**src/rtl/div_seq_ctrl_pkg.sv**
```systemverilog
// Shared types and constants for the divider sequencing wrapper.
// Used by the operand/result sign stage and the control FSM.
package div_seq_ctrl_pkg;

  localparam int DATA_W = 32;

  localparam logic [DATA_W-1:0] DIV_ZERO_QUOTIENT = 32'hFFFF_FFFF;

  typedef enum logic [1:0] {
    ST_IDLE   = 2'd0,
    ST_SETTLE = 2'd1,
    ST_FIX    = 2'd2
  } state_t;

endpackage

```
**src/rtl/div_seq_ctrl_sign_mag.sv**
```systemverilog
// Conditional 32-bit two's-complement negate, combinational (0 cycles).
// No handshake; output follows the inputs directly.
module sign_mag_32
  import div_seq_ctrl_pkg::*;
(
  input  logic [DATA_W-1:0] i_val,
  input  logic              i_neg,
  output logic [DATA_W-1:0] o_val
);

  assign o_val = i_neg ? (~i_val + 32'd1) : i_val;

endmodule

```
**src/rtl/div_seq_ctrl.sv**
```systemverilog
// Sequences an external combinational divider: latch magnitudes, wait SETTLE_CYCLES, sign fix-up, write HI/LO.
// Latency SETTLE_CYCLES+1 edges (1 for divide-by-zero); start is ignored while busy.
module div_seq_ctrl
  import div_seq_ctrl_pkg::*;
#(
  parameter int SETTLE_CYCLES = 4
) (
  input  logic                clock,
  input  logic                clear,
  input  logic                start,
  input  logic                op_signed,
  input  logic [DATA_W-1:0]   dividend,
  input  logic [DATA_W-1:0]   divisor,
  output logic [DATA_W-1:0]   div_a,
  output logic [DATA_W-1:0]   div_b,
  input  logic [2*DATA_W-1:0] div_result,
  output logic                busy,
  output logic                done,
  output logic                div_by_zero,
  output logic [DATA_W-1:0]   hi_out,
  output logic [DATA_W-1:0]   lo_out
);

  localparam logic [7:0] LP_LAST = 8'(SETTLE_CYCLES - 1);

  state_t              r_state;
  state_t              w_state_nxt;
  logic [7:0]          r_cnt;
  logic                r_neg_q;
  logic                r_neg_r;
  logic                r_dbz;
  logic [DATA_W-1:0]   r_div_a;
  logic [DATA_W-1:0]   r_div_b;
  logic [2*DATA_W-1:0] r_raw;
  logic [DATA_W-1:0]   r_hi;
  logic [DATA_W-1:0]   r_lo;
  logic                r_done;
  logic                r_dbz_out;

  logic                w_accept;
  logic                w_capture;
  logic                w_write;
  logic                w_busy;
  logic [DATA_W-1:0]   w_mag_a;
  logic [DATA_W-1:0]   w_mag_b;
  logic [DATA_W-1:0]   w_fix_q;
  logic [DATA_W-1:0]   w_fix_r;

  sign_mag_32 u_mag_a (.i_val(dividend), .i_neg(op_signed & dividend[31]), .o_val(w_mag_a));
  sign_mag_32 u_mag_b (.i_val(divisor),  .i_neg(op_signed & divisor[31]),  .o_val(w_mag_b));
  sign_mag_32 u_fix_q (.i_val(r_raw[DATA_W-1:0]),        .i_neg(r_neg_q), .o_val(w_fix_q));
  sign_mag_32 u_fix_r (.i_val(r_raw[2*DATA_W-1:DATA_W]), .i_neg(r_neg_r), .o_val(w_fix_r));

  always_ff @(posedge clock or negedge clear) begin
    if (!clear) begin
      r_state <= ST_IDLE;
    end else begin
      r_state <= w_state_nxt;
    end
  end

  always_comb begin
    w_state_nxt = r_state;
    w_accept    = 1'b0;
    w_capture   = 1'b0;
    w_write     = 1'b0;
    w_busy      = 1'b1;
    unique case (r_state)
      ST_IDLE: begin
        w_busy = 1'b0;
        if (start) begin
          w_accept    = 1'b1;
          w_state_nxt = (divisor == '0) ? ST_FIX : ST_SETTLE;
        end
      end
      ST_SETTLE: begin
        if (r_cnt == LP_LAST) begin
          w_capture   = 1'b1;
          w_state_nxt = ST_FIX;
        end
      end
      ST_FIX: begin
        w_write     = 1'b1;
        w_state_nxt = ST_IDLE;
      end
      default: begin
        w_busy      = 1'b0;
        w_state_nxt = ST_IDLE;
      end
    endcase
  end

  // On divide-by-zero the dividend magnitude is parked in the raw remainder slot,
  // so the normal remainder fix-up restores the original signed dividend for HI.
  always_ff @(posedge clock or negedge clear) begin
    if (!clear) begin
      r_cnt     <= '0;
      r_neg_q   <= 1'b0;
      r_neg_r   <= 1'b0;
      r_dbz     <= 1'b0;
      r_div_a   <= '0;
      r_div_b   <= '0;
      r_raw     <= '0;
      r_hi      <= '0;
      r_lo      <= '0;
      r_done    <= 1'b0;
      r_dbz_out <= 1'b0;
    end else begin
      r_done <= w_write;
      if (w_accept) begin
        r_neg_q <= op_signed & (dividend[31] ^ divisor[31]);
        r_neg_r <= op_signed & dividend[31];
        r_div_a <= w_mag_a;
        r_div_b <= w_mag_b;
        r_cnt   <= '0;
        r_dbz   <= (divisor == '0);
        if (divisor == '0) begin
          r_raw <= {w_mag_a, DIV_ZERO_QUOTIENT};
        end
      end else if (r_state == ST_SETTLE) begin
        r_cnt <= r_cnt + 8'd1;
      end
      if (w_capture) begin
        r_raw <= div_result;
      end
      if (w_write) begin
        r_hi      <= w_fix_r;
        r_lo      <= r_dbz ? DIV_ZERO_QUOTIENT : w_fix_q;
        r_dbz_out <= r_dbz;
      end
    end
  end

  assign div_a       = r_div_a;
  assign div_b       = r_div_b;
  assign busy        = w_busy;
  assign done        = r_done;
  assign div_by_zero = r_dbz_out;
  assign hi_out      = r_hi;
  assign lo_out      = r_lo;

endmodule

```
**config.mk**
```make
export PLATFORM = ihp-sg13g2
export DESIGN_NAME = div_seq_ctrl
export DESIGN_NICKNAME = d
export VERILOG_FILES = /design/src/rtl/div_seq_ctrl_pkg.sv /design/src/rtl/div_seq_ctrl_sign_mag.sv /design/src/rtl/div_seq_ctrl.sv
export SDC_FILE = /design/constraint.sdc
export NUM_CORES = 1
export LEC_CHECK = 0
export BUFFER_PORTS_ARGS = -buffer_cell sg13g2_buf_2
export CORE_MARGIN = 20
export CORE_UTILIZATION = 45
export CTS_BUF_LIST = sg13g2_buf_8
export DETAILED_ROUTE_END_ITERATION = 6
export PLACE_DENSITY = 0.73
export SYNTH_ARGS = -nofsm -noshare
export SYNTH_HDL_FRONTEND = slang
export SYNTH_SLANG_ARGS = --single-unit
```
**constraint.sdc**
```tcl
create_clock -name clock -period 2.8 [get_ports clock]
set_clock_uncertainty 0.2 [all_clocks]
set_input_delay 0.56 -clock clock [delete_from_list [all_inputs] [get_ports clock]]
set_output_delay 0.56 -clock clock [all_outputs]
set_load 0.1 [all_outputs]
```
==> summary.txt, run 1 <==
status = completed
Max VDD drop = 7240 uV
area delta synth->final = 17.2%
final WL = 45800 um
CTS max path bufs = 3
endpoints failing setup = 0
max-fanout violation count = 0
Pwr Total = 13.9 mW
GR Util Metal3 = 16.9%
first-pass GRT wire length = 67800 um
routability cong. = 0.596
Synth cell types = 31
Metal4 GRT Util = 0.0349%
CP max stage cell = and2_1
clock share of power = 11.5%
relative slew slack = 86.2%
total setup buffers inserted after CTS = 0
core area = 42900 um2
Metal2 Usage GRT = 20.8%
share of the synthesized area in the top cell type = 50.9%
RSZ-0062 raised after global routing = false
wl on Metal2 = 22300 um
IO Count = 263
TNS Setup = 0 ns
Fillers = 2411
CP Max Fanout = 8
Critical path origin = divisor[1]
Post-synth top cells = dfrbpq_1 (207), o21ai_1 (147), nand2_1 (128)
initial antenna violation count = 0
Main synth FF type = dfrbpq_1
Avg WL per Cell = 29.5 um
Flop pwr share = 46.2%
syn_area_per_cell = 16.4 um2
Row Count = 54
Worst-Skew Late Latency = 0.27 ns
switching share of total power = 41.2%
H-tree levels = 2
worst hold path stage count = 2
vias in the first global route = 9846
CTS Buf Count = 31
CP arrival = 2.22 ns
Hold Crit Endpoint = hi_out[18]
Die W = 251 um
DIE AREA = 62800 um2
post-synthesis register bit count = 207
Clock Pin Slew Worst Setup and Hold Paths = 0.03 ns
cells on worst reg2reg path = 7
wire length on Metal3 = 22800 um
Vert. Die Dim = 251 um
CP endpoint kind = register
synth warn = 1
DRT iter0 DRCs = 437
Synth area leader = dfrbpq_1
tap cells = 0
Reg-to-Reg Start = r_raw[1]
Hold Path Origin = hi_out[18]
max cap viols = 0
final slew viol count = 0
clk sinks = 207
Cells after Synth = 1213
Detail Route Antenna Nets = 0
Tcrit/Tclk final = 80.9%
worst slew pin tran = 0.346 ns
TritonRoute pass-1 iters = 5
share of layout cells above drive strength 1 = 19.6%
P_int = 8.17 mW
antenna cells = 0
ranking of synthesized cells by area = dfrbpq_1 (51%), o21ai_1 (6.7%), xor2_1 (5.0%)
Peak Freq = 442 MHz
post-CTS resize count = 0
Tmin final = 2.26 ns
Hold Violations, Final = 0
aggregate global routing overflow = 0
Mapped Area = 19900 um2
Req. time, crit path = 2.75 ns
Largest stage delay, worst path = 0.32 ns
All-Layer GR Usage = 9.36%
vias = 9407
Metal4 WL post-DR = 718 um
initial core utilization = 46.5%
reg-to-reg setup timing slack = 0.76 ns
Post-route DRC = 0
CTS tree = built
Comb power frac = 42.3%
fin nets = 1685
pwr dens = 594 nW/um2
cell with the most instances after synthesis = dfrbpq_1
Crit Reg-Reg Endpoint = lo_out[26]
min-delay worst type = register to register
post-detail-place hpwl = 37800 um
sequential fraction of the synthesis area = 50.9%
Net Sw Power = 5.72 mW
GR peak layer = Metal2
P_leak = 1350 nW
critical path launch point type = input pin
number of I/O port buffers = 262
Worst Setup Path Type = input pin to register
CP Cell Sequence = buf_2 -> nor4_2 -> nand3_1 -> nor4_2 -> and2_1 -> buf_2 -> mux2_1 -> mux2_1
DR vias/cell = 6.05
Root Driver = buf_8
Mapped Nets = 1345
# hold bufs at CTS = 0
largest net degree at the start of global routing = 9
-- logic make-up after synthesis --
logic type      share of synthesized area, %
flops                                   50.9
buf+inv                                 5.91
xor+xnor                                8.66
compound gates                          12.9
mux                                     3.73
simple gates                            18.0
-- flip-flops by register name, summed over array words and instances, names as in the netlist --
name	count
done	1
hi_out	32
div_by_zero	1
r_neg_q	1
lo_out	32
r_neg_r	1
r_dbz	1
r_raw	64
div_b	32
div_a	32
r_cnt	8
r_state	2
-- metal layers --
metal	share of wire, %	up-vias
Metal1	-	4960
Metal2	49	4324
Metal3	50	123
Metal4	1.6	0
Metal5	0	-
-- power groups by stage --
stage / Combinational (mW) / Clock [mW] / Sequential, mW
4_1_cts: 5.91 / 1.61 / 6.43
3_3_place_gp: 5.83 / 0 / 6.43
6_report: 5.88 / 1.59 / 6.42
3_5_place_dp: 5.90 / 0 / 6.46
5_1_grt: 6.22 / 1.72 / 6.54
2_1_floorplan: 1.76 / 0 / 9.17
-- how the worst max path moves through the flow --
stage	to	slack (ns)	cells past startpoint
finish	r_raw[32]	0.54	8
detailed placement	r_raw[32]	0.27	8
global route	r_raw[32]	0.44	8
CTS	r_raw[32]	0.55	8
floorplan	r_raw[33]	0.77	9
global placement	r_raw[34]	0.35	8
-- through the flow --
step / instances / hold slack [ns] / util [%] / worst slack, ns / cell area, um2
6_report: 1554 / 0.0818 / 54.5 / 0.535 / 23400
5_1_grt: 1554 / 0.0962 / 54.5 / 0.442 / 23400
4_1_cts: 1554 / 0.0855 / 54.5 / 0.552 / 23400
3_5_place_dp: 1520 / 0.0755 / 52.6 / 0.266 / 22600
3_3_place_gp: 1520 / 0.0714 / 52.6 / 0.350 / 22600
2_1_floorplan: 1213 / 0.0877 / - / 0.773 / 19900
-- cell type report --
class	instances	area [um2]	share of cell area [%]
sequential	207	10100	43.4
multi-input combinational	831	8620	36.9
timing repair buffer	396	3360	14.4
clock buffer	33	778	3.33
inverter	86	468	2.00
clock inverter	1	5.44	0.0233
-- layout by cell type, fill, tap and decap left out --
cell      netlist  final
buf_2          11    265
dfrbpq_1      207    207
o21ai_1       147    147
buf_1          73    130
nand2_1       128    128
inv_1          86     87
nor2_1         87     87
a22oi_1        73     73
xor2_1         68     68
xnor2_1        51     51
mux2_1         41     41
a21oi_1        37     37
buf_8           1     33
nand3_1        26     26
nor3_1         26     26
or2_1          25     25
nand4_1        24     24
or4_1          21     21
nor4_1         15     15
nor2b_1        14     14
nand2b_1       10     10
and2_1         10     10
a21o_1          8      8
or3_1           6      6
nand3b_1        4      4
nor4_2          3      3
and4_1          3      3
and3_1          2      2
nor3_2          1      1
nand2_2         1      1
buf_4           4      1
-- worst max-delay path: cells and delay by family --
family                 cells  cell delay, ns
buffers and inverters      2            0.29
multiplexers               2            0.32
AND/OR/NAND/NOR            4            1.03
(Power assumes the default switching activity.)
==> run 2: changes to the inputs <==
- ABC_AREA: default -> 1
- PLACE_DENSITY: 0.73 -> 0.75
- clock period: 2.8 -> 1.9 ns (I/O delays scaled with it)
==> run 2 against run 1 <==
  * Critical endpoint is now r_raw[47]
  * Clock-buffer cell count did not move
  * Hold slack improved by 0.011 ns
  * First-iteration DRC count rose by 44%
  * Synthesized cell count rose by 14%
  * The run now ends with setup timing unresolved
  * Total power rose by 65%
  * Sequential cell count did not move
  * Register-to-register slack got worse by 1.3 ns
  * Non-clock buffer count rose by 266
==> summary.txt, run 2 <==
clk sinks = 207
initial core utilization = 46.5%
worst slew pin tran = 0.255 ns
Tcrit/Tclk final = 130%
max layer used = Metal5
TNS Setup = -52.75 ns
core area = 44400 um2
first-pass GRT wire length = 78900 um
Hold Crit Endpoint = div_a[0]
post-detail-place hpwl = 40400 um
Detail Route Antenna Nets = 0
max cap viols = 0
failing checks = setup timing
Clock Pin Slew Worst Setup and Hold Paths = 0.03 ns
aggregate global routing overflow = 0
tap cells = 0
Main synth FF type = dfrbpq_1
area delta synth->final = 33.1%
mux contribution to synthesized area = 0.703%
Biggest register = r_raw
final slew viol count = 0
critical path launch point type = input pin
vias = 11200
Synth area leader = dfrbpq_1
setup ws final = -0.579 ns
CP endpoint kind = register
Crit Reg-Reg Endpoint = lo_out[31]
RSZ-0062 raised after global routing = true
Die W = 254 um
relative slew slack = 89.8%
share of the synthesized area in the top cell type = 49.1%
sequential fraction of the synthesis area = 49.1%
number of I/O port buffers = 262
fin nets = 2134
H-tree levels = 2
worst hold path stage count = 2
largest net degree at the start of global routing = 9
Req. time, crit path = 1.85 ns
TritonRoute pass-1 iters = 4
CP Max Fanout = 7
P_leak = 1250 nW
vias in the first global route = 11300
most common cell after layout, fill and taps aside = buf_1
DR vias/cell = 5.60
XOR/XNOR share of the synthesized area = 7.24%
Critical path origin = divisor[0]
Hold Path Origin = div_a[0]
Pwr Total = 22.9 mW
status = finished with violations
wl on Metal2 = 27200 um
initial antenna violation count = 0
# hold bufs at CTS = 0
Avg WL per Cell = 26.4 um
Synth cell types = 28
post-synthesis register bit count = 207
cells on worst reg2reg path = 21
reg-to-reg setup timing slack = -0.49 ns
DRT iter0 DRCs = 631
Mapped Nets = 1513
DIE AREA = 64600 um2
Metal4 WL post-DR = 1510 um
Register Area = 10100 um2
synth warn = 1
placed insts = 1860
Max VDD drop = 14500 uV
Hold Violations, Final = 0
IO Count = 263
CTS tree = built
Root Driver = buf_8
CTS Buf Count = 31
most frequent cells in the layout = buf_1 (315), buf_2 (307), dfrbpq_1 (202)
Peak Freq = 403 MHz
Simple-Gate Fraction of Synth Area = 25.1%
Post-route DRC = 0
Cell Count, Final, Fillers Out = 2003
final WL = 52900 um
Largest register FFs = 64
ranking of synthesized cells by area = dfrbpq_1 (49%), nand2_1 (7.0%), nor2_1 (5.9%)
antenna cells = 0
wire length on Metal3 = 24100 um
All-Layer GR Usage = 10.4%
syn_area_per_cell = 15.0 um2
multi-input logic area = 9320 um2
min-delay worst type = register to register
Vert. Die Dim = 254 um
Worst-Skew Late Latency = 0.27 ns
routability cong. = 0.608
endpoints failing setup = 129
Fillers = 2295
Worst Setup Path Type = input pin to register
Reg-to-Reg Start = r_raw[1]
max-fanout violation count = 0
Fin Hold WS = 0.0930 ns
Mapped Area = 20700 um2
cell with the most instances after synthesis = dfrbpq_1
share of layout cells above drive strength 1 = 29.8%
combinational family with the most area after synthesis = simple AND/OR/NAND/NOR gates
CTS max path bufs = 3
Tmin final = 2.48 ns
Compound-Gate Fraction of Synth Area = 9.66%
Post-synth top cells = dfrbpq_1 (207), nand2_1 (200), nor2_1 (168)
Row Count = 55
CP arrival = 2.43 ns
Cells after Synth = 1381
pwr dens = 833 nW/um2
[run 2: final cells by class]
cell class / count / share of cell area (%)
repair buffers: 662 / 23.1
inverters: 154 / 3.19
clock buffers: 33 / 2.83
clock inverters: 1 / 0.0198
multi-input cells: 946 / 33.9
flip-flops and latches: 207 / 36.9
[run 2: cells by family (layout without fill, tap and decap cells)]
family,Yosys count,count (layout)
and+or+nand+nor,622,622
buffers and inverters,228,850
AOI/OAI and AO/OA,213,213
DFF,207,207
xor gates and xnor gates,103,103
muxes,8,8
[run 2: what timing repair did]
item,4_1_cts,5_1_grt
setup buffers,138,69
pin swaps,46,79
gates cloned,0,0
resized for setup,94,125
setup endpoints to repair,122,142
[run 2: metrics by stage]
| step | setup WS [ns] | cell area [um2] | util [%] |
|---|---|---|---|
| 4_1_cts | -0.434 | 27100 | 61.1 |
| 3_5_place_dp | -0.782 | 24700 | 55.5 |
| 5_1_grt | -0.700 | 27500 | 61.9 |
| 6_report | -0.579 | 27500 | 61.9 |
| 2_1_floorplan | -0.551 | 20800 | - |
| 3_3_place_gp | -0.615 | 24600 | 55.5 |
[run 2: power by group]
part / total, mW / switching (mW) / internal [mW]
registers: 9.76 / 0.971 / 8.79
logic: 10.8 / 7.79 / 2.99
clock network: 2.37 / 1.09 / 1.28
[run 2: worst max path at each step]
stage                            to  slack, ns  cells past startpoint
after floorplan           r_raw[52]      -0.55                     16
after global placement    r_raw[10]      -0.62                     17
after detailed placement  r_raw[50]      -0.78                     17
after CTS                  r_raw[8]      -0.43                     18
after global routing       div_b[4]      -0.70                     30
final                     r_raw[47]      -0.58                     19
[run 2: routing by layer]
metal / track usage [%] / up-vias
Metal1: - / 5817
Metal2: 25.1 / 5156
Metal3: 17.2 / 249
Metal4: 0.207 / 2
Metal5: 0 / -
[run 2: worst max-delay path: stages]
cell	delay, ns
buf_16	0.06
nor2_2	0.07
nand4_1	0.15
nor3_2	0.14
nand4_1	0.15
buf_1	0.11
nor3_2	0.10
nand4_1	0.17
nor3_2	0.11
nand4_1	0.15
buf_1	0.11
nor3_2	0.10
nand4_1	0.12
buf_4	0.13
nand2_2	0.06
buf_8	0.12
buf_16	0.09
nand2_2	0.05
nand2_2	0.03
==> run 3: changes to the inputs <==
- PLACE_DENSITY: 0.75 -> 0.74
- SYNTH_HIERARCHICAL: default -> 1
==> run 3 against run 2 <==
  * The run still ends with setup timing unresolved
  * Routed wire length fell by 3.6%
  * Sequential share of layout area is 0.27 points higher
  * Core utilization shrank 5.8 points
  * Combinational power about the same
  * Hold slack better by 0.0042 ns
  * Maximum frequency rose by 17%
  * Design area fell by 0.77%
  * Area after synthesis up 7.6%
  * Clock-buffer cell count is the same
  * Register-to-register slack gained 0.27 ns
  * Die area rose by 6.4%
  * Critical path depth is 3 lower
  * Largest power group unchanged
==> summary.txt, run 3 <==
status = finished with violations
failing checks = setup timing
fin nets = 2050
Root Driver = buf_8
number of I/O port buffers = 262
Final Util = 56.1%
tap cells = 0
P_leak = 1520 nW
ranking of synthesized cells by area = dfrbpq_1 (46%), nand2_2 (9.0%), mux2_1 (7.8%)
DRT iter0 DRCs = 677
Setup WS pre-CTS = -0.337 ns
final slew viol count = 0
area delta synth->final = 22.7%
Tmin final = 2.12 ns
critical path launch point type = register
multi-input logic area = 10400 um2
Req. time, crit path = 1.84 ns
initial core utilization = 45.7%
cell with the most instances after synthesis = dfrbpq_1
Max VDD drop = 14500 uV
share of layout cells above drive strength 1 = 33.6%
endpoints failing setup = 65
max cap viols = 0
sequential fraction of the synthesis area = 45.6%
initial antenna violation count = 0
Main synth FF type = dfrbpq_1
Avg WL per Cell = 26.6 um
synth warn = 7
All-Layer GR Usage = 9.43%
RSZ-0062 raised after global routing = true
Peak Freq = 472 MHz
CTS tree = built
Post-synth top cells = dfrbpq_1 (207), nand2_2 (184), inv_1 (167)
clk sinks = 207
placed insts = 1811
Mapped Area = 22200 um2
antenna cells = 0
Hold Violations, Final = 0
final WL = 51000 um
vias = 11000
aggregate global routing overflow = 0
# hold bufs at CTS = 0
TritonRoute pass-1 iters = 5
largest net degree at the start of global routing = 9
relative slew slack = 84.6%
CTS Buf Count = 31
CP arrival = 2.06 ns
Clock Pin Slew Worst Setup and Hold Paths = 0.03 ns
post-synthesis register bit count = 207
Register Area = 10100 um2
CP Max Fanout = 7
worst slew pin tran = 0.385 ns
Tcrit/Tclk final = 112%
post-detail-place hpwl = 40500 um
Cell Count, Final, Fillers Out = 1919
core area = 48600 um2
max-fanout violation count = 0
vias in the first global route = 11200
Cells after Synth = 1380
H-tree levels = 2
min-delay worst type = register to register
CTS max path bufs = 3
IO Count = 263
most common cell after layout, fill and taps aside = buf_2
pwr dens = 825 nW/um2
Die W = 262 um
Worst Setup Path Type = register to register
CP endpoint kind = register
Mapped Nets = 1512
DR vias/cell = 5.71
Synth cell types = 25
share of the synthesized area in the top cell type = 45.6%
Row Count = 58
first-pass GRT wire length = 76400 um
routability cong. = 0.591
DIE AREA = 68800 um2
syn_area_per_cell = 16.1 um2
Fillers = 2630
most frequent cells in the layout = buf_2 (304), buf_1 (247), dfrbpq_1 (204)
setup ws final = -0.219 ns
TNS Setup = -8.33 ns
Detail Route Antenna Nets = 0
Synth area leader = dfrbpq_1
Post-route DRC = 0
Vert. Die Dim = 262 um
Worst-Skew Late Latency = 0.28 ns
Largest register FFs = 64
Biggest register = r_raw
run 3: changes by cell type in the layout (fill, tap and decap cells not counted), sizes merged, moves of 3 or more:
cell	previous run	this run
a21oi	115	35
nand2b	37	40
inv	155	174
nand2	255	333
nor2	177	91
a22oi	29	32
o21ai	66	58
nand3b	5	0
mux2	8	96
a21o	3	0
xor2	21	4
buf	695	603
xnor2	82	100
run 3: worst max-delay path, stage by stage (launching register included):
cell	delay, ns
dfrbpq_2	0.19
nor2_2	0.11
nand4_1	0.13
buf_2	0.11
nor3_2	0.10
nand3_1	0.12
buf_1	0.11
nor3_2	0.11
nand3_1	0.15
buf_2	0.12
nor3_2	0.09
buf_8	0.11
buf_1	0.07
a21oi_2	0.06
xnor2_1	0.11
inv_1	0.05
a22oi_1	0.08
run 3: cells by family after synthesis:
family | count (synthesis) | share of synthesized area, %
muxes | 96 | 7.84
DFF | 207 | 45.6
buffers and inverters | 238 | 8.48
xor gates and xnor gates | 104 | 6.79
and+or+nand+nor | 610 | 25.9
AOI/OAI and AO/OA | 125 | 5.36
run 3: area by class of cell:
class / instances / share of cell area (%)
multi-input cells: 935 / 38.0
flip-flops and latches: 207 / 37.2
repair buffers: 570 / 18.3
inverters: 173 / 3.56
clock buffers: 33 / 2.85
clock inverters: 1 / 0.0200
run 3: layer usage:
layer	track usage [%]	up-vias	wire length, um
Metal5	0	-	0
Metal4	0.421	0	2120
Metal3	15.3	274	23000
Metal2	22.7	5037	25900
Metal1	-	5640	-
run 3: metrics by stage:
step           hold slack, ns  power [mW]  cell area, um2
2_1_floorplan          0.0752        17.7           22200
3_3_place_gp           0.0824        19.8           25600
5_1_grt                 0.111        23.5           27300
3_5_place_dp           0.0870        20.0           25600
4_1_cts                0.0970        22.4           26800
6_report               0.0972        22.5           27300
run 3: path summary, 6_finish.rpt:
| kind | cells after the start | from | endpoint | slack (ns) |
|---|---|---|---|---|
| setup / recovery | 16 | r_raw[0] | lo_out[23] | -0.22 |
| max in group asynchronous | 4 | clear | div_b[13] | 0.79 |
| hold reg to reg | 2 | div_by_zero | div_by_zero | 0.1 |
| min in group asynchronous | 1 | clear | r_cnt[3] | 0.20 |
| setup reg to reg | 16 | r_raw[0] | lo_out[23] | -0.22 |
| hold / removal | 2 | div_by_zero | div_by_zero | 0.1 |
run 3: report_power, final:
| part | internal [mW] | switching [mW] | total [mW] |
|---|---|---|---|
| combinational | 3.06 | 7.48 | 10.5 |
| clock | 1.28 | 1.08 | 2.36 |
| sequential | 8.71 | 0.882 | 9.59 |
| total | 13.0 | 9.44 | 22.5 |
run 3: repair_timing:
action                                 4_1_cts  5_1_grt
gates resized for setup                      9       58
pin swaps                                   13       73
setup buffers                               50       52
endpoints found under the hold margin        0        0
setup endpoints to repair                   28       86
gates cloned                                 0        0
